The PDK used here is IHP SG13G2 with a modified .lib file: the timing, capacitance and power values were changed, while the .lef, .gds and wire RC files are unchanged. All results below are for the modified .lib, and differ from what the original PDK gives.

==> config.mk <==
export PLATFORM = ihp-sg13g2
export DESIGN_NAME = watch_setter
export DESIGN_NICKNAME = d
export VERILOG_FILES = /design/src/rtl/watch_pkg.sv /design/src/rtl/btn_cond.sv /design/src/rtl/watch_setter.sv
export SDC_FILE = /design/constraint.sdc
export NUM_CORES = 1
export LEC_CHECK = 0
export BUFFER_PORTS_ARGS = -buffer_cell sg13g2_buf_1
export CORE_MARGIN = 24
export CORE_UTILIZATION = 55
export CTS_CLUSTER_SIZE = 4
export DETAILED_ROUTE_END_ITERATION = 16
export GPL_TIMING_DRIVEN = 0
export HOLD_SLACK_MARGIN = 0.1
export LIB_FILES = /design/modified/sg13g2_stdcell_typ_1p20V_25C.lib
export PLACE_DENSITY = 0.88
export SYNTH_ARGS = -nofsm -noshare
export SYNTH_HDL_FRONTEND = slang
export SYNTH_SLANG_ARGS = --single-unit
==> constraint.sdc <==
create_clock -name clk -period 1.88 [get_ports clk]
set_clock_uncertainty 0.05 [all_clocks]
set_input_delay 0.094 -clock clk [delete_from_list [all_inputs] [get_ports clk]]
set_output_delay 0.094 -clock clk [all_outputs]
set_load 0.02 [all_outputs]
==> src/rtl/watch_pkg.sv <==
// Shared encodings, field limits, reset time and calendar helpers for the watch setter.
package watch_pkg;

  localparam logic [1:0] StIdle   = 2'd0;
  localparam logic [1:0] StEdit   = 2'd1;
  localparam logic [1:0] StCommit = 2'd2;

  localparam logic [2:0] FldYear   = 3'd0;
  localparam logic [2:0] FldMonth  = 3'd1;
  localparam logic [2:0] FldDay    = 3'd2;
  localparam logic [2:0] FldHour   = 3'd3;
  localparam logic [2:0] FldMinute = 3'd4;
  localparam logic [2:0] FldSecond = 3'd5;

  localparam logic [11:0] YearMin   = 12'd1;
  localparam logic [11:0] YearMax   = 12'd4095;
  localparam logic [11:0] MonthMax  = 12'd12;
  localparam logic [11:0] HourMax   = 12'd23;
  localparam logic [11:0] MinSecMax = 12'd59;

  localparam logic [11:0] RstYear   = 12'd2021;
  localparam logic [7:0]  RstMonth  = 8'd5;
  localparam logic [7:0]  RstDay    = 8'd30;
  localparam logic [7:0]  RstHour   = 8'd0;
  localparam logic [7:0]  RstMinute = 8'd0;
  localparam logic [7:0]  RstSecond = 8'd0;

  function automatic logic is_leap(input logic [11:0] y);
    return ((y[1:0] == 2'd0) && ((y % 12'd100) != 12'd0)) || ((y % 12'd400) == 12'd0);
  endfunction

  function automatic logic [7:0] max_date(input logic [11:0] y, input logic [7:0] m);
    case (m)
      8'd2:                      return is_leap(y) ? 8'd29 : 8'd28;
      8'd4, 8'd6, 8'd9, 8'd11:   return 8'd30;
      default:                   return 8'd31;
    endcase
  endfunction

  // Out-of-range values (e.g. an unclamped day) wrap like the upper bound.
  function automatic logic [11:0] wrap_step(input logic [11:0] v, input logic [11:0] lo,
                                            input logic [11:0] hi, input logic up);
    if (up) return (v >= hi) ? lo : v + 12'd1;
    else    return (v <= lo) ? hi : v - 12'd1;
  endfunction

endpackage

==> src/rtl/btn_cond.sv <==
// Push-button conditioner: 2-flop synchronizer, stable-time debouncer, rising-edge press pulse.
module btn_cond #(
  parameter logic [15:0] DEB_CYC = 16'd50000
) (
  input  logic clk,
  input  logic rst,
  input  logic raw,
  output logic press
);

  logic        sync1_q, sync2_q, level_q, press_q;
  logic [15:0] cnt_q;
  logic        accept;

  // cnt_q counts consecutive samples that disagree with the accepted level.
  assign accept = (sync2_q != level_q) && (cnt_q == DEB_CYC - 16'd1);

  always_ff @(posedge clk or negedge rst) begin
    if (!rst) begin
      sync1_q <= 1'b0;
      sync2_q <= 1'b0;
      level_q <= 1'b0;
      press_q <= 1'b0;
      cnt_q   <= 16'd0;
    end else begin
      sync1_q <= raw;
      sync2_q <= sync1_q;
      if (sync2_q == level_q) begin
        cnt_q <= 16'd0;
      end else if (accept) begin
        cnt_q   <= 16'd0;
        level_q <= sync2_q;
      end else begin
        cnt_q <= cnt_q + 16'd1;
      end
      press_q <= accept & sync2_q;
    end
  end

  assign press = press_q;

endmodule

==> src/rtl/watch_setter.sv <==
// Button-driven time-setting front end: edits a copy of the running time, then loads it back.
module watch_setter
  import watch_pkg::*;
#(
  parameter logic [15:0] DEB_CYC     = 16'd50000,
  parameter logic [5:0]  TIMEOUT_SEC = 6'd30
) (
  input  logic        clk,
  input  logic        rst,
  input  logic        clk1sec,
  input  logic        btn_mode,
  input  logic        btn_next,
  input  logic        btn_up,
  input  logic        btn_down,
  input  logic [11:0] cur_year,
  input  logic [7:0]  cur_month,
  input  logic [7:0]  cur_day,
  input  logic [7:0]  cur_hour,
  input  logic [7:0]  cur_minute,
  input  logic [7:0]  cur_second,
  output logic [51:0] bin_time,
  output logic        set_time,
  output logic        editing,
  output logic [2:0]  field
);

  logic [3:0] raw, press;  // 0 mode, 1 next, 2 up, 3 down
  assign raw = {btn_down, btn_up, btn_next, btn_mode};

  for (genvar i = 0; i < 4; i++) begin : g_btn
    btn_cond #(.DEB_CYC(DEB_CYC)) u_btn (
      .clk   (clk),
      .rst   (rst),
      .raw   (raw[i]),
      .press (press[i])
    );
  end

  logic [1:0]  state_q, state_d;
  logic [2:0]  field_q, field_d;
  logic [5:0]  tcnt_q, tcnt_d;
  logic [11:0] year_q, year_d;
  logic [7:0]  month_q, month_d, day_q, day_d, hour_q, hour_d;
  logic [7:0]  minute_q, minute_d, second_q, second_d;
  logic [7:0]  mdays;
  logic [11:0] sel_val, sel_lo, sel_hi, stepped;

  assign mdays = max_date(year_q, month_q);

  always_comb begin
    sel_lo = 12'd0;
    case (field_q)
      FldYear:   begin sel_val = year_q;            sel_lo = YearMin; sel_hi = YearMax;   end
      FldMonth:  begin sel_val = {4'd0, month_q};   sel_lo = 12'd1;   sel_hi = MonthMax;  end
      FldDay:    begin sel_val = {4'd0, day_q};     sel_lo = 12'd1;   sel_hi = {4'd0, mdays}; end
      FldHour:   begin sel_val = {4'd0, hour_q};    sel_hi = HourMax;   end
      FldMinute: begin sel_val = {4'd0, minute_q};  sel_hi = MinSecMax; end
      default:   begin sel_val = {4'd0, second_q};  sel_hi = MinSecMax; end
    endcase
    stepped = wrap_step(sel_val, sel_lo, sel_hi, press[2]);
  end

  always_comb begin
    state_d  = state_q;
    field_d  = field_q;
    tcnt_d   = tcnt_q;
    year_d   = year_q;
    month_d  = month_q;
    day_d    = day_q;
    hour_d   = hour_q;
    minute_d = minute_q;
    second_d = second_q;
    case (state_q)
      StIdle: begin
        if (press[0]) begin
          year_d   = cur_year;
          month_d  = cur_month;
          day_d    = cur_day;
          hour_d   = cur_hour;
          minute_d = cur_minute;
          second_d = cur_second;
          field_d  = FldYear;
          tcnt_d   = 6'd0;
          state_d  = StEdit;
        end
      end
      StEdit: begin
        // Clamp is one cycle behind the month/year step that caused it.
        if (day_q > mdays) day_d = mdays;
        if (|press) begin
          tcnt_d = 6'd0;
        end else if (clk1sec) begin
          tcnt_d = tcnt_q + 6'd1;
          if (tcnt_d >= TIMEOUT_SEC) state_d = StIdle;
        end
        if (press[0]) begin
          state_d = StCommit;
        end else if (press[1]) begin
          field_d = (field_q == FldSecond) ? FldYear : field_q + 3'd1;
        end else if (press[2] || press[3]) begin
          case (field_q)
            FldYear:   year_d   = stepped;
            FldMonth:  month_d  = stepped[7:0];
            FldDay:    day_d    = stepped[7:0];
            FldHour:   hour_d   = stepped[7:0];
            FldMinute: minute_d = stepped[7:0];
            default:   second_d = stepped[7:0];
          endcase
        end
      end
      StCommit: state_d = StIdle;
      default:  state_d = StIdle;
    endcase
  end

  always_ff @(posedge clk or negedge rst) begin
    if (!rst) begin
      state_q  <= StIdle;
      field_q  <= FldYear;
      tcnt_q   <= 6'd0;
      year_q   <= RstYear;
      month_q  <= RstMonth;
      day_q    <= RstDay;
      hour_q   <= RstHour;
      minute_q <= RstMinute;
      second_q <= RstSecond;
    end else begin
      state_q  <= state_d;
      field_q  <= field_d;
      tcnt_q   <= tcnt_d;
      year_q   <= year_d;
      month_q  <= month_d;
      day_q    <= day_d;
      hour_q   <= hour_d;
      minute_q <= minute_d;
      second_q <= second_d;
    end
  end

  assign bin_time = {year_q, month_q, day_q, hour_q, minute_q, second_q};
  assign set_time = (state_q == StCommit);
  assign editing  = (state_q == StEdit);
  assign field    = field_q;

endmodule

==> ihp-sg13g2_excerpts/config.mk <==
# Excerpt of ihp-sg13g2/config.mk
# The design's config.mk overrides what is set with ?=.
export DONT_USE_CELLS += \
sg13g2_lgcp_1 \
sg13g2_sighold \
sg13g2_slgcp_1 \
sg13g2_dfrbp_2
export MIN_ROUTING_LAYER    ?= Metal2
export MAX_ROUTING_LAYER    ?= Metal5
==> ihp-sg13g2_excerpts/tech.lef <==
# Excerpt of ihp-sg13g2/lef/sg13g2_tech.lef
LAYER Metal1
  TYPE ROUTING ;
  DIRECTION HORIZONTAL ;
  PITCH 0.42 ;
  WIDTH 0.16 ;
END Metal1
LAYER Metal2
  TYPE ROUTING ;
  DIRECTION VERTICAL ;
  PITCH 0.48 ;
  WIDTH 0.20 ;
END Metal2
LAYER Metal3
  TYPE ROUTING ;
  DIRECTION HORIZONTAL ;
  PITCH 0.42 ;
  WIDTH 0.20 ;
END Metal3
LAYER Metal4
  TYPE ROUTING ;
  DIRECTION VERTICAL ;
  PITCH 0.48 ;
  WIDTH 0.20 ;
END Metal4
LAYER Metal5
  TYPE ROUTING ;
  DIRECTION HORIZONTAL ;
  PITCH 0.42 ;
  WIDTH 0.20 ;
END Metal5
# Excerpt of ihp-sg13g2/lef/sg13g2_stdcell.lef
SITE CoreSite
  CLASS CORE ;
  SIZE 0.48 BY 3.78 ;
END CoreSite
==> ihp-sg13g2_excerpts/setRC.tcl <==
# Excerpt of ihp-sg13g2/setRC.tcl
# Resistance in kohm and capacitance in pF, per um of wire. Final timing uses extracted values instead.
set_layer_rc -layer Metal2 -resistance 2.53519E-03 -capacitance 1.69121E-04
set_layer_rc -layer Metal3 -resistance 1.54329E-03 -capacitance 1.82832E-04
set_layer_rc -layer Metal4 -resistance 6.31424E-04 -capacitance 1.66454E-04
set_layer_rc -layer Metal5 -resistance 6.84051E-04 -capacitance 8.57431E-05
set_wire_rc -signal -resistance 2.07259E-03 -capacitance 1.73072E-04
set_wire_rc -clock -resistance 2.48603E-03 -capacitance 1.44812E-04
==> ihp-sg13g2_excerpts/modified/cells.lib <==
/* modified .lib (not the original values) */
/* An excerpt, not the whole library; the values are the modified ones that the flow read. Cells:
   for some kinds of gate, the type with the most total area after synthesis of run 1. It also
   covers part of the worst setup path after layout of run 1. Delay tables are given for some arcs
   of that path, cut to the rows and columns near its slews and loads. The other tables are samples,
   cut to their first index points. Other cells, attributes and tables are omitted. */
/* /design/modified/sg13g2_stdcell_typ_1p20V_25C.lib (modified) */
library (sg13g2_stdcell_typ_1p20V_25C) {
  delay_model : table_lookup;
  capacitive_load_unit (1,pf);
  leakage_power_unit : "1pW";
  time_unit : "1ns";
  voltage_unit : "1V";
  nom_voltage : 1.2;
  power_lut_template (POWER_7x7ds1) {
    variable_1 : input_transition_time;
    variable_2 : total_output_net_capacitance;
  }
  lu_table_template (TIMING_DELAY_7x7ds1) {
    variable_1 : input_net_transition;
    variable_2 : total_output_net_capacitance;
  }
  power_lut_template (passive_POWER_7x1ds1) {
    variable_1 : input_transition_time;
  }
  cell (sg13g2_a21oi_1) {
    area : 9.072;
    cell_leakage_power : 131.649;
    pin (Y) {
      direction : "output";
      function : "!((A1*A2)+B1)";
    }
    pin (A1) {
      direction : "input";
      capacitance : 0.00298378;
      rise_capacitance : 0.00295606;
      fall_capacitance : 0.0030115;
    }
    pin (A2) {
      direction : "input";
      capacitance : 0.003019;
      rise_capacitance : 0.00306486;
      fall_capacitance : 0.00297313;
    }
    pin (B1) {
      direction : "input";
      capacitance : 0.00284951;
      rise_capacitance : 0.00291931;
      fall_capacitance : 0.00277971;
    }
  }
  cell (sg13g2_a21oi_2) {
    area : 14.5152;
    pin (Y) {
      direction : "output";
      function : "!((A1*A2)+B1)";
      timing () {
        related_pin : "A2";
        timing_sense : negative_unate;
        timing_type : combinational;
        cell_rise (TIMING_DELAY_7x7ds1) {
          index_1 ("0.0186, 0.0966");
          index_2 ("0.001, 0.0468");
          values ( \
            "0.0362067, 0.131863", \
            "0.0557695, 0.155388" \
          );
        }
      }
    }
    pin (A1) {
      direction : "input";
      capacitance : 0.00575491;
      rise_capacitance : 0.00570053;
      fall_capacitance : 0.00580928;
    }
    pin (A2) {
      direction : "input";
      capacitance : 0.00601948;
      rise_capacitance : 0.00610965;
      fall_capacitance : 0.00592931;
    }
    pin (B1) {
      direction : "input";
      capacitance : 0.00558371;
      rise_capacitance : 0.00572383;
      fall_capacitance : 0.00544357;
    }
  }
  cell (sg13g2_and2_1) {
    area : 9.072;
    cell_leakage_power : 130.73;
    pin (X) {
      direction : "output";
      function : "(A*B)";
      timing () {
        related_pin : "A";
        timing_sense : positive_unate;
        timing_type : combinational;
        cell_rise (TIMING_DELAY_7x7ds1) {
          index_1 ("0.0186, 0.0966, 0.174");
          index_2 ("0.001, 0.0234, 0.039");
          values ( \
            "0.0676235, 0.137784, 0.182361", \
            "0.100457, 0.17161, 0.216109", \
            "0.122003, 0.193999, 0.238729" \
          );
        }
      }
    }
    pin (A) {
      direction : "input";
      capacitance : 0.00193235;
      rise_capacitance : 0.00193372;
      fall_capacitance : 0.00193096;
    }
    pin (B) {
      direction : "input";
      capacitance : 0.00192745;
      rise_capacitance : 0.00196802;
      fall_capacitance : 0.00188688;
    }
  }
  cell (sg13g2_buf_1) {
    area : 7.2576;
    cell_leakage_power : 81.6346;
    pin (X) {
      direction : "output";
      function : "A";
      timing () {
        related_pin : "A";
        timing_sense : positive_unate;
        timing_type : combinational;
        cell_fall (TIMING_DELAY_7x7ds1) {
          index_1 ("0.0186, 0.0966, 0.174");
          index_2 ("0.001, 0.0234");
          values ( \
            "0.0505904, 0.103575", \
            "0.082062, 0.136451", \
            "0.101204, 0.156925" \
          );
        }
      }
    }
    pin (A) {
      direction : "input";
      capacitance : 0.00172018;
      rise_capacitance : 0.00174247;
      fall_capacitance : 0.00169788;
    }
  }
  cell (sg13g2_dfrbpq_1) {
    area : 48.9888;
    cell_leakage_power : 510.516;
    pin (Q) {
      direction : "output";
      function : "IQ";
    }
    pin (CLK) {
      direction : "input";
      capacitance : 0.00240962;
      rise_capacitance : 0.00258333;
      fall_capacitance : 0.00220696;
      internal_power () {
        rise_power (passive_POWER_7x1ds1) {
          index_1 ("0.0186, 0.0966, 0.174");
          values ( \
            "0.0123724, 0.0119398, 0.0119693" \
          );
        }
      }
    }
    pin (D) {
      direction : "input";
      capacitance : 0.00123507;
      rise_capacitance : 0.00122629;
      fall_capacitance : 0.00124386;
    }
    pin (RESET_B) {
      direction : "input";
      capacitance : 0.00442539;
      rise_capacitance : 0.00443403;
      fall_capacitance : 0.00441819;
    }
    ff (IQ,IQN) {
      clear : "RESET_B'";
      clocked_on : "CLK";
      next_state : "D";
    }
  }
  cell (sg13g2_dfrbpq_2) {
    area : 50.8032;
    pin (Q) {
      direction : "output";
      function : "IQ";
      timing () {
        related_pin : "CLK";
        timing_sense : non_unate;
        timing_type : rising_edge;
        cell_rise (TIMING_DELAY_7x7ds1) {
          index_1 ("0.0186, 0.0966");
          index_2 ("0.001, 0.0468, 0.078");
          values ( \
            "0.125609, 0.179434, 0.212103", \
            "0.153771, 0.207589, 0.240233" \
          );
        }
      }
    }
    pin (CLK) {
      direction : "input";
      capacitance : 0.00241778;
      rise_capacitance : 0.00259179;
      fall_capacitance : 0.00221477;
    }
    pin (D) {
      direction : "input";
      capacitance : 0.00123825;
      rise_capacitance : 0.0012296;
      fall_capacitance : 0.00124692;
    }
    pin (RESET_B) {
      direction : "input";
      capacitance : 0.00446373;
      rise_capacitance : 0.00447274;
      fall_capacitance : 0.00445622;
    }
    ff (IQ,IQN) {
      clear : "RESET_B'";
      clocked_on : "CLK";
      next_state : "D";
    }
  }
  cell (sg13g2_inv_1) {
    area : 5.4432;
    cell_leakage_power : 54.8128;
    pin (Y) {
      direction : "output";
      function : "!(A)";
      timing () {
        related_pin : "A";
        timing_sense : negative_unate;
        timing_type : combinational;
        cell_rise (TIMING_DELAY_7x7ds1) {
          index_1 ("0.0966, 0.174");
          index_2 ("0.001, 0.0234, 0.039");
          values ( \
            "0.0370451, 0.118462, 0.160278", \
            "0.0459971, 0.149758, 0.19645" \
          );
        }
      }
    }
    pin (A) {
      direction : "input";
      capacitance : 0.00286745;
      rise_capacitance : 0.0029192;
      fall_capacitance : 0.00281571;
    }
  }
  cell (sg13g2_mux2_1) {
    area : 18.144;
    cell_leakage_power : 278.363;
    pin (X) {
      direction : "output";
      function : "(!S*A0)+(S*A1)";
      timing () {
        related_pin : "A0";
        timing_sense : positive_unate;
        timing_type : combinational;
        cell_rise (TIMING_DELAY_7x7ds1) {
          index_1 ("0.0186, 0.0966, 0.174");
          index_2 ("0.001, 0.0234");
          values ( \
            "0.0590995, 0.111927", \
            "0.0856657, 0.138743", \
            "0.103744, 0.157489" \
          );
        }
      }
    }
    pin (A0) {
      direction : "input";
      capacitance : 0.00236347;
      rise_capacitance : 0.00239956;
      fall_capacitance : 0.00232737;
    }
    pin (A1) {
      direction : "input";
      capacitance : 0.00245192;
      rise_capacitance : 0.00248787;
      fall_capacitance : 0.00241597;
    }
    pin (S) {
      direction : "input";
      capacitance : 0.00429276;
      rise_capacitance : 0.0043321;
      fall_capacitance : 0.00425343;
    }
  }
  cell (sg13g2_nand2_1) {
    area : 7.2576;
    cell_leakage_power : 88.5577;
    pin (Y) {
      direction : "output";
      function : "!(A*B)";
    }
    pin (A) {
      direction : "input";
      capacitance : 0.00259734;
      rise_capacitance : 0.00263488;
      fall_capacitance : 0.0025598;
    }
    pin (B) {
      direction : "input";
      capacitance : 0.00268031;
      rise_capacitance : 0.00278643;
      fall_capacitance : 0.00257418;
    }
  }
  cell (sg13g2_nand4_1) {
    area : 10.8864;
    pin (Y) {
      direction : "output";
      function : "!(A*B*C*D)";
      timing () {
        related_pin : "D";
        timing_sense : negative_unate;
        timing_type : combinational;
        cell_fall (TIMING_DELAY_7x7ds1) {
          index_1 ("0.0186, 0.0966");
          index_2 ("0.001, 0.0234");
          values ( \
            "0.0746607, 0.234801", \
            "0.0979146, 0.260987" \
          );
        }
      }
    }
    pin (A) {
      direction : "input";
      capacitance : 0.00258393;
      rise_capacitance : 0.00261222;
      fall_capacitance : 0.00255562;
    }
    pin (B) {
      direction : "input";
      capacitance : 0.00270931;
      rise_capacitance : 0.00279628;
      fall_capacitance : 0.00262232;
    }
    pin (C) {
      direction : "input";
      capacitance : 0.00272616;
      rise_capacitance : 0.00282458;
      fall_capacitance : 0.00262775;
    }
    pin (D) {
      direction : "input";
      capacitance : 0.00269941;
      rise_capacitance : 0.00280914;
      fall_capacitance : 0.00258968;
    }
  }
  cell (sg13g2_nor2_1) {
    area : 7.2576;
    cell_leakage_power : 77.9481;
    pin (Y) {
      direction : "output";
      function : "!(A+B)";
      timing () {
        related_pin : "A";
        timing_sense : negative_unate;
        timing_type : combinational;
        cell_rise (TIMING_DELAY_7x7ds1) {
          index_1 ("0.0186, 0.0966");
          index_2 ("0.001, 0.0234");
          values ( \
            "0.0276856, 0.114125", \
            "0.043303, 0.134666" \
          );
        }
      }
      internal_power () {
        related_pin : "B";
        rise_power (POWER_7x7ds1) {
          index_1 ("0.0186, 0.0966");
          index_2 ("0.001, 0.0234");
          values ( \
            "0.00223291, 0.00265055", \
            "0.00214952, 0.00239736" \
          );
        }
      }
    }
    pin (A) {
      direction : "input";
      capacitance : 0.0026758;
      rise_capacitance : 0.00265072;
      fall_capacitance : 0.00270088;
    }
    pin (B) {
      direction : "input";
      capacitance : 0.00256877;
      rise_capacitance : 0.00263364;
      fall_capacitance : 0.0025039;
    }
  }
  cell (sg13g2_o21ai_1) {
    area : 9.072;
    cell_leakage_power : 94.98;
    pin (Y) {
      direction : "output";
      function : "!((A1+A2)*B1)";
      timing () {
        related_pin : "A1";
        timing_sense : negative_unate;
        timing_type : combinational;
        cell_fall (TIMING_DELAY_7x7ds1) {
          index_1 ("0.0186, 0.0966, 0.174, 0.3294");
          index_2 ("0.001, 0.0234");
          values ( \
            "0.0500501, 0.152695", \
            "0.0790692, 0.190679", \
            "0.0970769, 0.222802", \
            "0.120388, 0.274913" \
          );
        }
      }
      internal_power () {
        related_pin : "B1";
        rise_power (POWER_7x7ds1) {
          index_1 ("0.0186, 0.0966");
          index_2 ("0.001, 0.0234");
          values ( \
            "0.00262373, 0.00341938", \
            "0.00238613, 0.00305371" \
          );
        }
      }
    }
    pin (A1) {
      direction : "input";
      capacitance : 0.00333783;
      rise_capacitance : 0.00342954;
      fall_capacitance : 0.00324613;
    }
    pin (A2) {
      direction : "input";
      capacitance : 0.00330719;
      rise_capacitance : 0.00349226;
      fall_capacitance : 0.00312212;
    }
    pin (B1) {
      direction : "input";
      capacitance : 0.00317753;
      rise_capacitance : 0.00326662;
      fall_capacitance : 0.00308844;
    }
  }
  cell (sg13g2_or2_1) {
    area : 9.072;
    cell_leakage_power : 72.3838;
    pin (X) {
      direction : "output";
      function : "(A+B)";
      timing () {
        related_pin : "A";
        timing_sense : positive_unate;
        timing_type : combinational;
        cell_rise (TIMING_DELAY_7x7ds1) {
          index_1 ("0.0186, 0.0966, 0.174");
          index_2 ("0.001, 0.0234, 0.039");
          values ( \
            "0.03382, 0.0734046, 0.0994644", \
            "0.0561182, 0.0960168, 0.122108", \
            "0.0704982, 0.110918, 0.136985" \
          );
        }
      }
    }
    pin (A) {
      direction : "input";
      capacitance : 0.00187625;
      rise_capacitance : 0.00186907;
      fall_capacitance : 0.00188342;
    }
    pin (B) {
      direction : "input";
      capacitance : 0.00174581;
      rise_capacitance : 0.00178521;
      fall_capacitance : 0.00170641;
    }
  }
  cell (sg13g2_xnor2_1) {
    area : 14.5152;
    cell_leakage_power : 153.866;
    pin (Y) {
      direction : "output";
      function : "!(A^B)";
      timing () {
        related_pin : "A";
        timing_sense : non_unate;
        timing_type : combinational;
        cell_rise (TIMING_DELAY_7x7ds1) {
          index_1 ("0.0186, 0.0966, 0.174");
          index_2 ("0.001, 0.0234, 0.039");
          values ( \
            "0.0386212, 0.132355, 0.196206", \
            "0.0581758, 0.155194, 0.219304", \
            "0.0703235, 0.174921, 0.239585" \
          );
        }
      }
    }
    pin (A) {
      direction : "input";
      capacitance : 0.00522826;
      rise_capacitance : 0.00525913;
      fall_capacitance : 0.0051974;
    }
    pin (B) {
      direction : "input";
      capacitance : 0.00473213;
      rise_capacitance : 0.00475194;
      fall_capacitance : 0.00471232;
    }
  }
}
# results with the modified .lib
# == Word level (Yosys, flattened, before mapping) ==
# Cells that the tools add are included.
# op_classes
order_cmp,4
n_reduce_logical,30
bitwise,8
addsub,8
n_eq_ne,38
div_mod_pow,2
n_mux,68
# ops
operator,count
8-bit 2-to-1 mux,26
16-bit 2-to-1 mux,8
12-bit 2-to-1 mux,8
8-bit case mux with 2 select lines,5
"16-bit by 1-bit adder with 16-bit output, second input constant",4
"16-bit equality test, second input constant",4
12-bit case mux with 5 select lines,1
12-bit case mux with 4 select lines,1
6-bit AND reduction,5
12-bit case mux with 2 select lines,1
6-bit 2-to-1 mux,3
"8-bit by 3-bit equality test with 1-bit output, second input constant",2
"8-bit by 4-bit equality test with 1-bit output, second input constant",2
"2-bit by 1-bit inequality test with 1-bit output, second input constant",7
"12-bit by 1-bit adder with 12-bit output, second input constant",1
12-bit >= comparator,1
12-bit <= comparator,1
12-bit logical NOT,1
"12-bit by 7-bit remainder unit with 12-bit output, second input constant",1
"12-bit by 9-bit remainder unit with 12-bit output, second input constant",1
3-bit 2-to-1 mux,4
6-bit case mux with 2 select lines,1
12-bit nonzero test,1
"12-bit by 1-bit subtractor with 12-bit output, second input constant",1
other kinds (32),68
# word_totals
register_bits,143
out_inout_bits,57
input_bits,59
elab_cells,187

# == Logic depth before layout (Yosys ltp) ==
# Gate-level depths: netlist of run 1.
# depth
word_depth,15
depth_mapped,17
depth_no_buf,12

# == By module ==
# From an unflattened synthesis of run 1, not the netlist that was laid out.
# hier_totals
cells_unflattened,1211
area_unflattened_um2,17535.4
# by_module_without_submodules
module,seq_area_each_um2,cells_per_inst,area_each_um2,instances
watch_setter,3086.3,835,10582.6,1
btn_cond,979.8,94,1738.2,4

# == Worst setup path after synthesis of run 1 ==
# OpenSTA, ideal clock, no wires.
# synth_timing
kind,register to register
from,"register field_q[0], in the netlist field[0]"
to,register hour_q[0]
setup_ns,0.096
t_arrival_ns,1.594
path_slack_ns,0.140
required_ns,1.734
path_stages_with_launch,16
n_path_buf,3
synth_period_minus_slack_ns,1.740
path_cell_list,dfrbpq_1 -> buf_8 -> buf_2 -> mux2_1 -> nand2_1 -> nand4_1 -> buf_1 -> nand2_1 -> nand4_1 -> o21ai_1 -> o21ai_1 -> and2_1 -> nand4_1 -> nand4_1 -> a221oi_1 -> o21ai_1
# synth_via
elab_chain_cells,11
elab_cells_between_ends,23
cone_classes,2 x add/sub; 2 x order compare; 5 x eq/ne; 11 x mux; 3 x reduce/logical
# synth_rtl
item,line,text
from (decl),watch_setter.sv:40,"logic [2:0] field_q, field_d;"
from (signal assigned),watch_setter.sv:119,field_q <= FldYear;
from (signal assigned),watch_setter.sv:129,field_q <= field_d;
3-bit by 2-bit equality test with 1-bit output (tied with other cells),watch_setter.sv:52,case (field_q)
3-bit OR reduction (no source line),--,
1-bit 2-to-1 mux,watch_setter.sv:52,
12-bit <= comparator,watch_pkg.sv:44,else return (v <= lo) ? hi : v - 12'd1;
12-bit 2-to-1 mux,watch_pkg.sv:44,
12-bit 2-to-1 mux,watch_pkg.sv:43,if (up) return (v >= hi) ? lo : v + 12'd1;
8-bit 2-to-1 mux,watch_setter.sv:101,case (field_q)
8-bit 2-to-1 mux,watch_setter.sv:100,end else if (press[2] || press[3]) begin
8-bit 2-to-1 mux,watch_setter.sv:98,end else if (press[1]) begin
8-bit 2-to-1 mux,watch_setter.sv:96,if (press[0]) begin
8-bit case mux with 2 select lines,watch_setter.sv:73,case (state_q)
to (signal assigned),watch_setter.sv:124,hour_q <= RstHour;
to (signal assigned),watch_setter.sv:134,hour_q <= hour_d;
to (decl),watch_setter.sv:43,"logic [7:0] month_q, month_d, day_q, day_d, hour_q, hour_d;"
# Several ways; a longest one is shown, not always the timed one. The select of a mux whose other input is x is not followed.
# A chain may end at the register's enable or synchronous reset.

# == Final worst setup path of run 1 ==
# layout_timing
from,"register field_q[0], in the netlist field[0]"
to,register hour_q[1]
# The elaborated chain is that of the path after synthesis.

# == The excerpt's cells in the synthesized netlist of run 1 ==
# synth_cells_by_type
cell,count,total_area_um2
dfrbpq_1,143,7005.4
o21ai_1,136,1233.8
nor2_1,157,1139.4
nand2_1,125,907.2
xnor2_1,44,638.7
a21oi_1,66,598.8
buf_1,72,522.5
inv_1,62,337.5
nand4_1,27,293.9
mux2_1,15,272.2
and2_1,21,190.5
or2_1,13,117.9
a21oi_2,4,58.1
other types (27),357,4324.6
total,1242,17640.5

# == Cell delays on the worst setup path of the routed design of run 1 ==
# With extracted wires. A load is pins plus wire; the timer also models wire resistance, so a delay can differ from the table's value at that load.
# layout_path_start
kind,register to register
launch_clock_arrival_ns,0.3184
# layout_path_arcs
cell,arc,edges,wire_delay_in_ns,input_transition_ns,fanout,load_cap_pF,cell_delay_ns,t_out_ns
dfrbpq_2,CLK to Q,rise to rise,0.0000,0.0285,2,0.0186,0.1497,0.4682
buf_8,A to X,rise to rise,0.0004,0.0377,7,0.0433,0.0781,0.5467
buf_4,A to X,rise to rise,0.0010,0.0330,3,0.0270,0.0957,0.6434
buf_8,A to X,rise to rise,0.0002,0.0410,8,0.0481,0.0814,0.7250
nand3b_1,A_N to Y,rise to rise,0.0013,0.0352,1,0.0050,0.0662,0.7924
nand3_1,B to Y,rise to fall,0.0000,0.0410,1,0.0110,0.1102,0.9026
a221oi_1,B1 to Y,fall to rise,0.0002,0.1105,1,0.0071,0.1285,1.0314
buf_2,A to X,rise to rise,0.0001,0.1108,3,0.0149,0.1147,1.1462
a21o_1,B1 to X,rise to rise,0.0003,0.0419,2,0.0082,0.0599,1.2064
nand4_1,D to Y,rise to fall,0.0001,0.0335,2,0.0104,0.1466,1.3531
buf_1,A to X,fall to fall,0.0001,0.1427,1,0.0058,0.1054,1.4586
o21ai_1,A1 to Y,fall to rise,0.0001,0.0302,1,0.0105,0.1491,1.6078
o21ai_1,A1 to Y,rise to fall,0.0002,0.1480,3,0.0113,0.1468,1.7548
inv_1,A to Y,fall to rise,0.0002,0.1016,1,0.0086,0.0657,1.8206
a21oi_2,B1 to Y,rise to fall,0.0001,0.0522,2,0.0166,0.0359,1.8566
a21oi_2,A2 to Y,fall to rise,0.0003,0.0512,2,0.0303,0.1061,1.9630
buf_8,A to X,rise to rise,0.0012,0.1062,2,0.0386,0.1067,2.0709
buf_16,A to X,rise to rise,0.0014,0.0337,6,0.0721,0.0737,2.1460
a21oi_2,A1 to Y,rise to fall,0.0012,0.0300,4,0.0303,0.0733,2.2206
buf_8,A to X,fall to fall,0.0006,0.0762,3,0.0290,0.0962,2.3173
o21ai_1,A2 to Y,fall to rise,0.0009,0.0265,1,0.0112,0.1446,2.4629
# layout_path_end
t_arrival_ns,2.4631
required_ns,2.0284
path_slack_ns,-0.4347

# results with the modified .lib
==> results of run 1 <==
-- path summary, 6_finish.rpt --
check,start,to,slack [ps],depth (start not counted)
max,field[0]$_DFFE_PN0P_,hour_q[1]$_DFFE_PN0P_,-430,20
min,g_btn[2].u_btn.sync1_q$_DFF_PN0_,g_btn[2].u_btn.sync2_q$_DFF_PN0_,100,0
max reg2reg,field[0]$_DFFE_PN0P_,hour_q[1]$_DFFE_PN0P_,-430,20
min reg2reg,g_btn[2].u_btn.sync1_q$_DFF_PN0_,g_btn[2].u_btn.sync2_q$_DFF_PN0_,100,0
max in group asynchronous,rst,g_btn[1].u_btn.cnt_q[15]$_DFF_PN0_,1020,5
min in group asynchronous,rst,year_q[9]$_DFFE_PN1P_,280,3
-- state kept, by name (all words and copies together) (netlist names), 6 cells and up --
register	cells
day_q	8
year_q	12
g_btn.u_btn.cnt_q	64
hour_q	8
tcnt_q	6
month_q	8
minute_q	8
second_q	8
-- cell type report --
| class | instances | area (sq um) | share of cell area, % |
|---|---|---|---|
| Multi-Input combinational cell | 923 | 9330 | 39.2 |
| Sequential cell | 143 | 7020 | 29.5 |
| Clock buffer | 49 | 1500 | 6.31 |
| Clock inverter | 15 | 81.6 | 0.343 |
| Buffer | 103 | 1260 | 5.30 |
| Timing Repair Buffer | 392 | 4250 | 17.8 |
| Inverter | 66 | 381 | 1.60 |
-- cells by family after synthesis --
logic type,count (synthesis)
simple gates,530
mux,18
flops,143
xor+xnor,81
buf+inv,176
compound gates,294
-- cell usage in the layout (no fill, tap or decap), types with 8 or more instances in the layout --
master and instances:
a21o_1 41, a21oi_1 53, a21oi_2 17, a221oi_1 22
a22oi_1 25, and2_1 19, and3_1 12, buf_1 330
buf_16 32, buf_2 40, buf_4 12, buf_8 70
dfrbpq_1 135, dfrbpq_2 8, dlygate4sd3_1 60, inv_1 73
mux2_1 15, nand2_1 119, nand2b_1 19, nand3_1 42
nand3b_1 17, nand4_1 27, nor2_1 154, nor2b_1 10
nor3_1 31, nor4_1 22, o21ai_1 136, or2_1 13
xnor2_1 44, xor2_1 37
-- metrics by stage --
step	TNS, ps	utilization [%]
floorplan	0	-
global placement	-170090	59.3
detailed placement	-28820	61.2
CTS	-3190	71.9
global route	-17510	76.5
finish	-14890	76.5
-- power by group --
part           internal, uW  switching [uW]  total [uW]
logic                   289             176         465
registers              4500            19.5        4520
clock network          4660            1090        5760
total                  9450            1290       10700
-- layer usage --
| metal | up-vias | GRT usage (%) | part of all wire [%] |
|---|---|---|---|
| Metal5 | - | 0.0743 | 1.6 |
| Metal4 | 172 | 3.00 | 21 |
| Metal3 | 1560 | 19.4 | 38 |
| Metal2 | 5801 | 33.0 | 40 |
| Metal1 | 5252 | - | - |
-- cells in the mapped netlist (14+ instances only) --
master	n	area, sq um
buf_1	72	523
and2_1	21	191
xor2_1	37	537
a221oi_1	22	319
a22oi_1	25	271
nor4_1	22	240
xnor2_1	44	639
nor3_1	37	336
dfrbpq_1	143	7010
nand2b_1	21	191
nor2b_1	14	127
nand2_1	125	907
a21oi_1	66	599
inv_1	62	337
a21o_1	41	521
mux2_1	15	272
o21ai_1	136	1230
nor2_1	157	1140
nand4_1	27	294
buf_2	16	145
nand3_1	42	381
nand3b_1	17	216
-- timing repair --
| item | in CTS | in global routing |
|---|---|---|
| hold buffers | 59 | 1 |
| endpoints found under the hold margin | 63 | 1 |
| gates resized for setup | 104 | 103 |
| setup endpoints to repair | 54 | 53 |
| pin swaps | 50 | 76 |
| setup buffers | 51 | 89 |
==> summary.md, run 1 <==
| Metric | Value |
|---|---|
| CP required | `2030 ps` |
| Seq cells post-synth | `143` |
| PD cells | `451 mW/mm^2` |
| Crit. End Element | `flop` |
| DRC | `0` |
| # IOs | `116` |
| Failing checks | `fanout limit, setup timing` |
| Synth Warn # | `1` |
| Total gr overflow | `0` |
| Post-synthesis mux area share | `2.09%` |
| Slew HR | `83.7%` |
| Max Freq | `432 MHz` |
| Hold Path Class | `flop to flop` |
| Fillcell total | `1,030` |
| Metal2 WL | `25,200 um` |
| # H-tree levels | `5` |
| Die Y | `227 um` |
| Avg Vias per Cell | `7.56` |
| Clock sinks | `143` |
| Worst skew pair latency | `320 ps` |
| Final worst setup slack | `-435 ps` |
| Place WS | `-660 ps` |
| Min cycle time layout | `2310 ps` |
| Root buffer cell | `buf_8` |
| Synth Net Count | `1,301` |
| Post-Syn Instances | `1,242` |
| Largest family of logic cells by synthesized area | `simple AND/OR/NAND/NOR gates` |
| Outcome | `finished, violations left` |
| Drt wl/cell | `37.1 um` |
| Synth unique cells | `40` |
| Crit path largest cell delay | `150 ps` |
| Core area | `0.0311 sq mm` |
| CP delay by family, top | `compound AO/OA/AOI/OAI gates` |
| Die area | `0.0516 sq mm` |
| Cell chain of the critical path | `buf_8 > buf_4 > buf_8 > nand3b_1 > nand3_1 > a221oi_1 > buf_2 > a21o_1 > nand4_1 > buf_1 > o21ai_1 > o21ai_1 > inv_1 > a21oi_2 > a21oi_2 > buf_8 > buf_16 > a21oi_2 > buf_8 > o21ai_1` |
| Cell Count, Final, Fillers Out | `1,691` |
| Clock tree buffer depth | `3` |
| Metal4 wire len | `12,900 um` |
| Worst path bufs/invs | `9` |
| TritonCTS clock tree | `done` |
| Inst Count DP | `1,435` |
| Via Count | `12,785` |
| Gpl congestion | `0.564` |
| Overall power | `10,700 uW` |
| Metal3 wire len | `23,600 um` |
| Pleak | `0.666 uW` |
| WP data arrival | `2460 ps` |
| Ys flop type | `dfrbpq_1` |
| Crit Path Category | `flop to flop` |
| Chip width | `227 um` |
| Post-route ant nets | `0` |
| Tot GR Track Use | `13.4%` |
| CP Launch Type | `flop` |
| Xor and xnor area share after synthesis | `6.66%` |
| First-pass GRT wire length | `79,500 um` |
| Simple-Gate Fraction of Synth Area | `26.1%` |
| Vias in the first global route | `10,668` |
| Initial core utilization | `56.7%` |
| Layout net count | `1,737` |
| Drt initial violations | `1,612` |
| CP dominant cell by count | `buf_8` |
| Final setup fails | `53` |
| # Taps | `0` |
| Pins over their fanout limit | `1` |
| Inserted Clock Buffers | `49` |
| Max IR drop VDD | `0.0107 V` |
| Placed cell areas | `0.0190 sq mm` |
| Clock transition at path regs | `30 ps` |
| CP max-delay cell | `dfrbpq_2` |
| Unrepaired setup endpoints after global routing | `yes` |
| Crit path max fanout | `8` |
| Compound-gate portion of the synthesized area | `17.0%` |
| Largest net degree at the start of global routing | `17` |
| Final instance area | `0.0238 sq mm` |
| Post-Syn Area | `0.0176 sq mm` |
| Final slew viol count | `0` |
| Routed WL | `62,800 um` |
| Core Rows | `46` |
| Number of max-cap violations | `0` |
| Initial antenna violation count | `0` |
| Syn_area_per_cell | `14.2 sq um` |
| Synthesis-to-finish area growth | `35.1%` |
| HPWL Detailed | `35,600 um` |
| Ant diodes | `0` |
| Layout cell share with drive strength beyond 1 | `12.9%` |
| # port buffers | `115` |
| Final period util | `123%` |
| Final Hold Viols | `0` |
| First-pass iteration count of the detailed router | `5` |
| Slew @ Worst Pin | `408 ps` |
| Post-synthesis sequential area ratio | `39.7%` |
| Hold_ws | `103 ps` |
Note: power is estimated with default switching activity, not from simulation.
==> inputs of run 2 (changes only) <==
--- a/config.mk
+++ b/config.mk
@@ -5,12 +5,12 @@
 export SDC_FILE = /design/constraint.sdc
 export NUM_CORES = 1
 export LEC_CHECK = 0
+export ABC_AREA = 0
 export BUFFER_PORTS_ARGS = -buffer_cell sg13g2_buf_1
 export CORE_MARGIN = 24
 export CORE_UTILIZATION = 55
 export CTS_CLUSTER_SIZE = 4
 export DETAILED_ROUTE_END_ITERATION = 16
-export GPL_TIMING_DRIVEN = 0
 export HOLD_SLACK_MARGIN = 0.1
 export LIB_FILES = /design/modified/sg13g2_stdcell_typ_1p20V_25C.lib
 export PLACE_DENSITY = 0.88
==> constraint.sdc (replaced) <==
create_clock -name clk -period 2.27 [get_ports clk]
set_clock_uncertainty 0.05 [all_clocks]
set_input_delay 0.1135 -clock clk [delete_from_list [all_inputs] [get_ports clk]]
set_output_delay 0.1135 -clock clk [all_outputs]
set_load 0.02 [all_outputs]
# results with the modified .lib
==> summary.md, run 2 (synthesized netlist as in run 1, its figures left out) <==
| Metric | Value |
|---|---|
| Crit. End Element | `flop` |
| Inserted Clock Buffers | `49 (unchanged)` |
| Final worst setup slack | `92.4 ps (+527 ps)` |
| Number of max-cap violations | `0 (unchanged)` |
| Ant diodes | `0 (unchanged)` |
| WP data arrival | `2340 ps (-120 ps)` |
| Metal4 wire len | `4730 um (-63%)` |
| Critical Path Start | `year_q[11]$_DFFE_PN0P_` |
| Core Rows | `46 (unchanged)` |
| Sequential power share | `42.7% (+0.6 points)` |
| CP dominant cell by count | `o21ai_1` |
| Core area | `0.0311 sq mm (unchanged)` |
| Hold Path Class | `flop to flop` |
| Crit Path Category | `flop to flop` |
| Logic pwr share | `3.7% (-0.6 points)` |
| Most frequent cells in the layout | `buf_1, nor2_1, dfrbpq_1` |
| Max FFs per register | `64 (unchanged)` |
| Pleak | `0.780 uW (+17%)` |
| Routed WL | `46,100 um (-27%)` |
| Final setup fails | `0 (-100%)` |
| Drt initial violations | `1,060 (-34%)` |
| Place WS | `202 ps (+862 ps)` |
| Chip width | `227 um (unchanged)` |
| Hold Path Cell Cnt | `0 (unchanged)` |
| Slew HR | `81.0% (-2.8 points)` |
| Max Freq | `459 MHz (+6.3%)` |
| Worst Hold End | `g_btn[2].u_btn.sync2_q$_DFF_PN0_` |
| Reg2reg setup slack | `90 ps (+530 ps)` |
| # port buffers | `115 (unchanged)` |
| Clock tree buffer depth | `3 (unchanged)` |
| Gpl congestion | `0.565 (+0.20%)` |
| Layout cell share with drive strength beyond 1 | `4.85% (-8.0 points)` |
| Internal power | `7780 uW (-18%)` |
| # Taps | `0 (unchanged)` |
| Switching Share | `11.2% (-0.76 points)` |
| HPWL Detailed | `32,100 um (-9.8%)` |
| Crit path max fanout | `8 (unchanged)` |
| Final Hold Viols | `0 (unchanged)` |
| CP max-delay cell | `o21ai_1` |
| CP Launch Type | `flop` |
| Pins over their fanout limit | `1 (unchanged)` |
| R2r startpoint | `year_q[11]$_DFFE_PN0P_` |
| Initial core utilization | `56.7% (unchanged)` |
| Final slew viol count | `0 (unchanged)` |
| Worst skew pair latency | `320 ps (about the same)` |
| DRC | `0 (unchanged)` |
| Multi-input logic area | `0.00917 sq mm (-1.7%)` |
| First-pass GRT wire length | `70,200 um (-12%)` |
| Final period util | `95.9% (-27 points)` |
| Setup_tns | `0 ps (+14,890 ps)` |
| Layout net count | `1,530 (-12%)` |
| Clock transition at path regs | `30 ps (about the same)` |
| Slew @ Worst Pin | `478 ps (+69.9 ps)` |
| Crit path largest cell delay | `190 ps (+40 ps)` |
| Synthesis-to-finish area growth | `17.7%` |
| Most flop-heavy register | `g_btn.u_btn.cnt_q` |
| Final instance area | `0.0208 sq mm (-13%)` |
| Die area | `0.0516 sq mm (unchanged)` |
| Clock sinks | `143 (unchanged)` |
| TritonCTS clock tree | `done` |
| Register Area | `0.00701 sq mm (-0.21%)` |
| Min cycle time layout | `2180 ps (-137 ps)` |
| Outcome | `finished, violations left` |
| First-pass iteration count of the detailed router | `5 (unchanged)` |
| # H-tree levels | `5 (unchanged)` |
| Sw Pwr | `984 uW (-24%)` |
| Total gr overflow | `0 (unchanged)` |
| Die Y | `227 um (unchanged)` |
| Biggest regs | `g_btn.u_btn.cnt_q x64, year_q x12` |
| # IOs | `116 (unchanged)` |
| Drt wl/cell | `31.1 um (-16%)` |
| Post-route ant nets | `0 (unchanged)` |
| CP required | `2430 ps (+400 ps)` |
| Metal2 WL | `21,600 um (-14%)` |
| Cell chain of the critical path | `buf_1 > nor2b_1 > a221oi_1 > or4_1 > and2_1 > nand2_1 > nand3_1 > o21ai_1 > a21oi_1 > o21ai_1 > buf_2 > a21oi_2 > buf_1 > a21oi_1 > o21ai_1` |
| Hold wc startpoint | `g_btn[2].u_btn.sync1_q$_DFF_PN0_` |
| Tot GR Track Use | `11.6% (-1.8 points)` |
| Via Count | `10,615 (-17%)` |
| Failing checks | `fanout limit` |
| Clk pwr share | `53.6% (about the same)` |
| Placed cell areas | `0.0181 sq mm (-4.9%)` |
| Vias in the first global route | `9,957 (-6.7%)` |
| Initial antenna violation count | `0 (unchanged)` |
| PD cells | `422 mW/mm^2 (-6.3%)` |
| R2R depth | `15 (-25%)` |
| Hold_ws | `99.7 ps (-3.48 ps)` |
| Worst r2r dst | `month_q[5]$_DFFE_PN0P_` |
| Fillcell total | `1,360 (+32%)` |
| Largest net degree at the start of global routing | `17 (unchanged)` |
| Max IR drop VDD | `0.00991 V (-7.3%)` |
| Metal3 wire len | `19,700 um (-17%)` |
| Most common cell after layout, fill and taps aside | `buf_1` |
| Root buffer cell | `buf_8` |
| Avg Vias per Cell | `7.15 (-5.4%)` |
==> run 2: power groups by stage <==
stage	logic, uW	registers, uW	clock network, uW
2_1_floorplan	105	3770	0
3_5_place_dp	203	3770	0
3_3_place_gp	198	3770	0
5_1_grt	340	3750	4830
4_1_cts	312	3740	4700
6_report	321	3740	4700
==> run 2: worst max path at each step <==
| stage | end | slack, ps | depth (start not counted) |
|---|---|---|---|
| final | month_q[5]$_DFFE_PN0P_ | 90 | 15 |
| after global routing | month_q[5]$_DFFE_PN0P_ | -20 | 15 |
| after CTS | second_q[0]$_DFFE_PN0P_ | 70 | 14 |
| after detailed placement | second_q[0]$_DFFE_PN0P_ | 200 | 14 |
| after global placement | year_q[7]$_DFFE_PN1P_ | 250 | 11 |
| after floorplan | hour_q[0]$_DFFE_PN0P_ | 530 | 15 |
==> run 2: through the flow <==
stage	power (uW)	utilization (%)	cells
6_report	8770	66.7	1484
5_1_grt	8910	66.7	1484
4_1_cts	8750	66.3	1472
3_5_place_dp	3970	58.1	1349
3_3_place_gp	3970	58.1	1349
2_1_floorplan	3870	-	1242
==> run 2: what timing repair did <==
item | in CTS | in global routing
hold buffers | 59 | 0
endpoints found under the hold margin | 63 | 0
setup buffers | 0 | 12
endpoints found under the setup margin | 0 | 23
resized for setup | 0 | 3
==> run 2: final cells by class <==
cell class / instances / area share [%]
clock buffer: 49 / 7.25
clock inverter: 15 / 0.393
inverter: 66 / 1.77
multi-input combinational: 923 / 44.2
sequential: 143 / 33.7
timing repair buffer: 288 / 12.7
==> run 2: metal layers <==
metal   up-vias  part of all wire (%)  GRT usage (%)
Metal1     4839                     -              -
Metal2     4978                    47           29.4
Metal3      787                    43           17.3
Metal4       11                    10           1.32
Metal5        -                  0.21         0.0270
==> run 2: critical path, delay by kind of cell (launching register included) <==
family                 cells  cell delay (ps)
buffers and inverters      3              420
and+or+nand+nor            5              570
DFF                        1              180
AOI/OAI and AO/OA          7              860
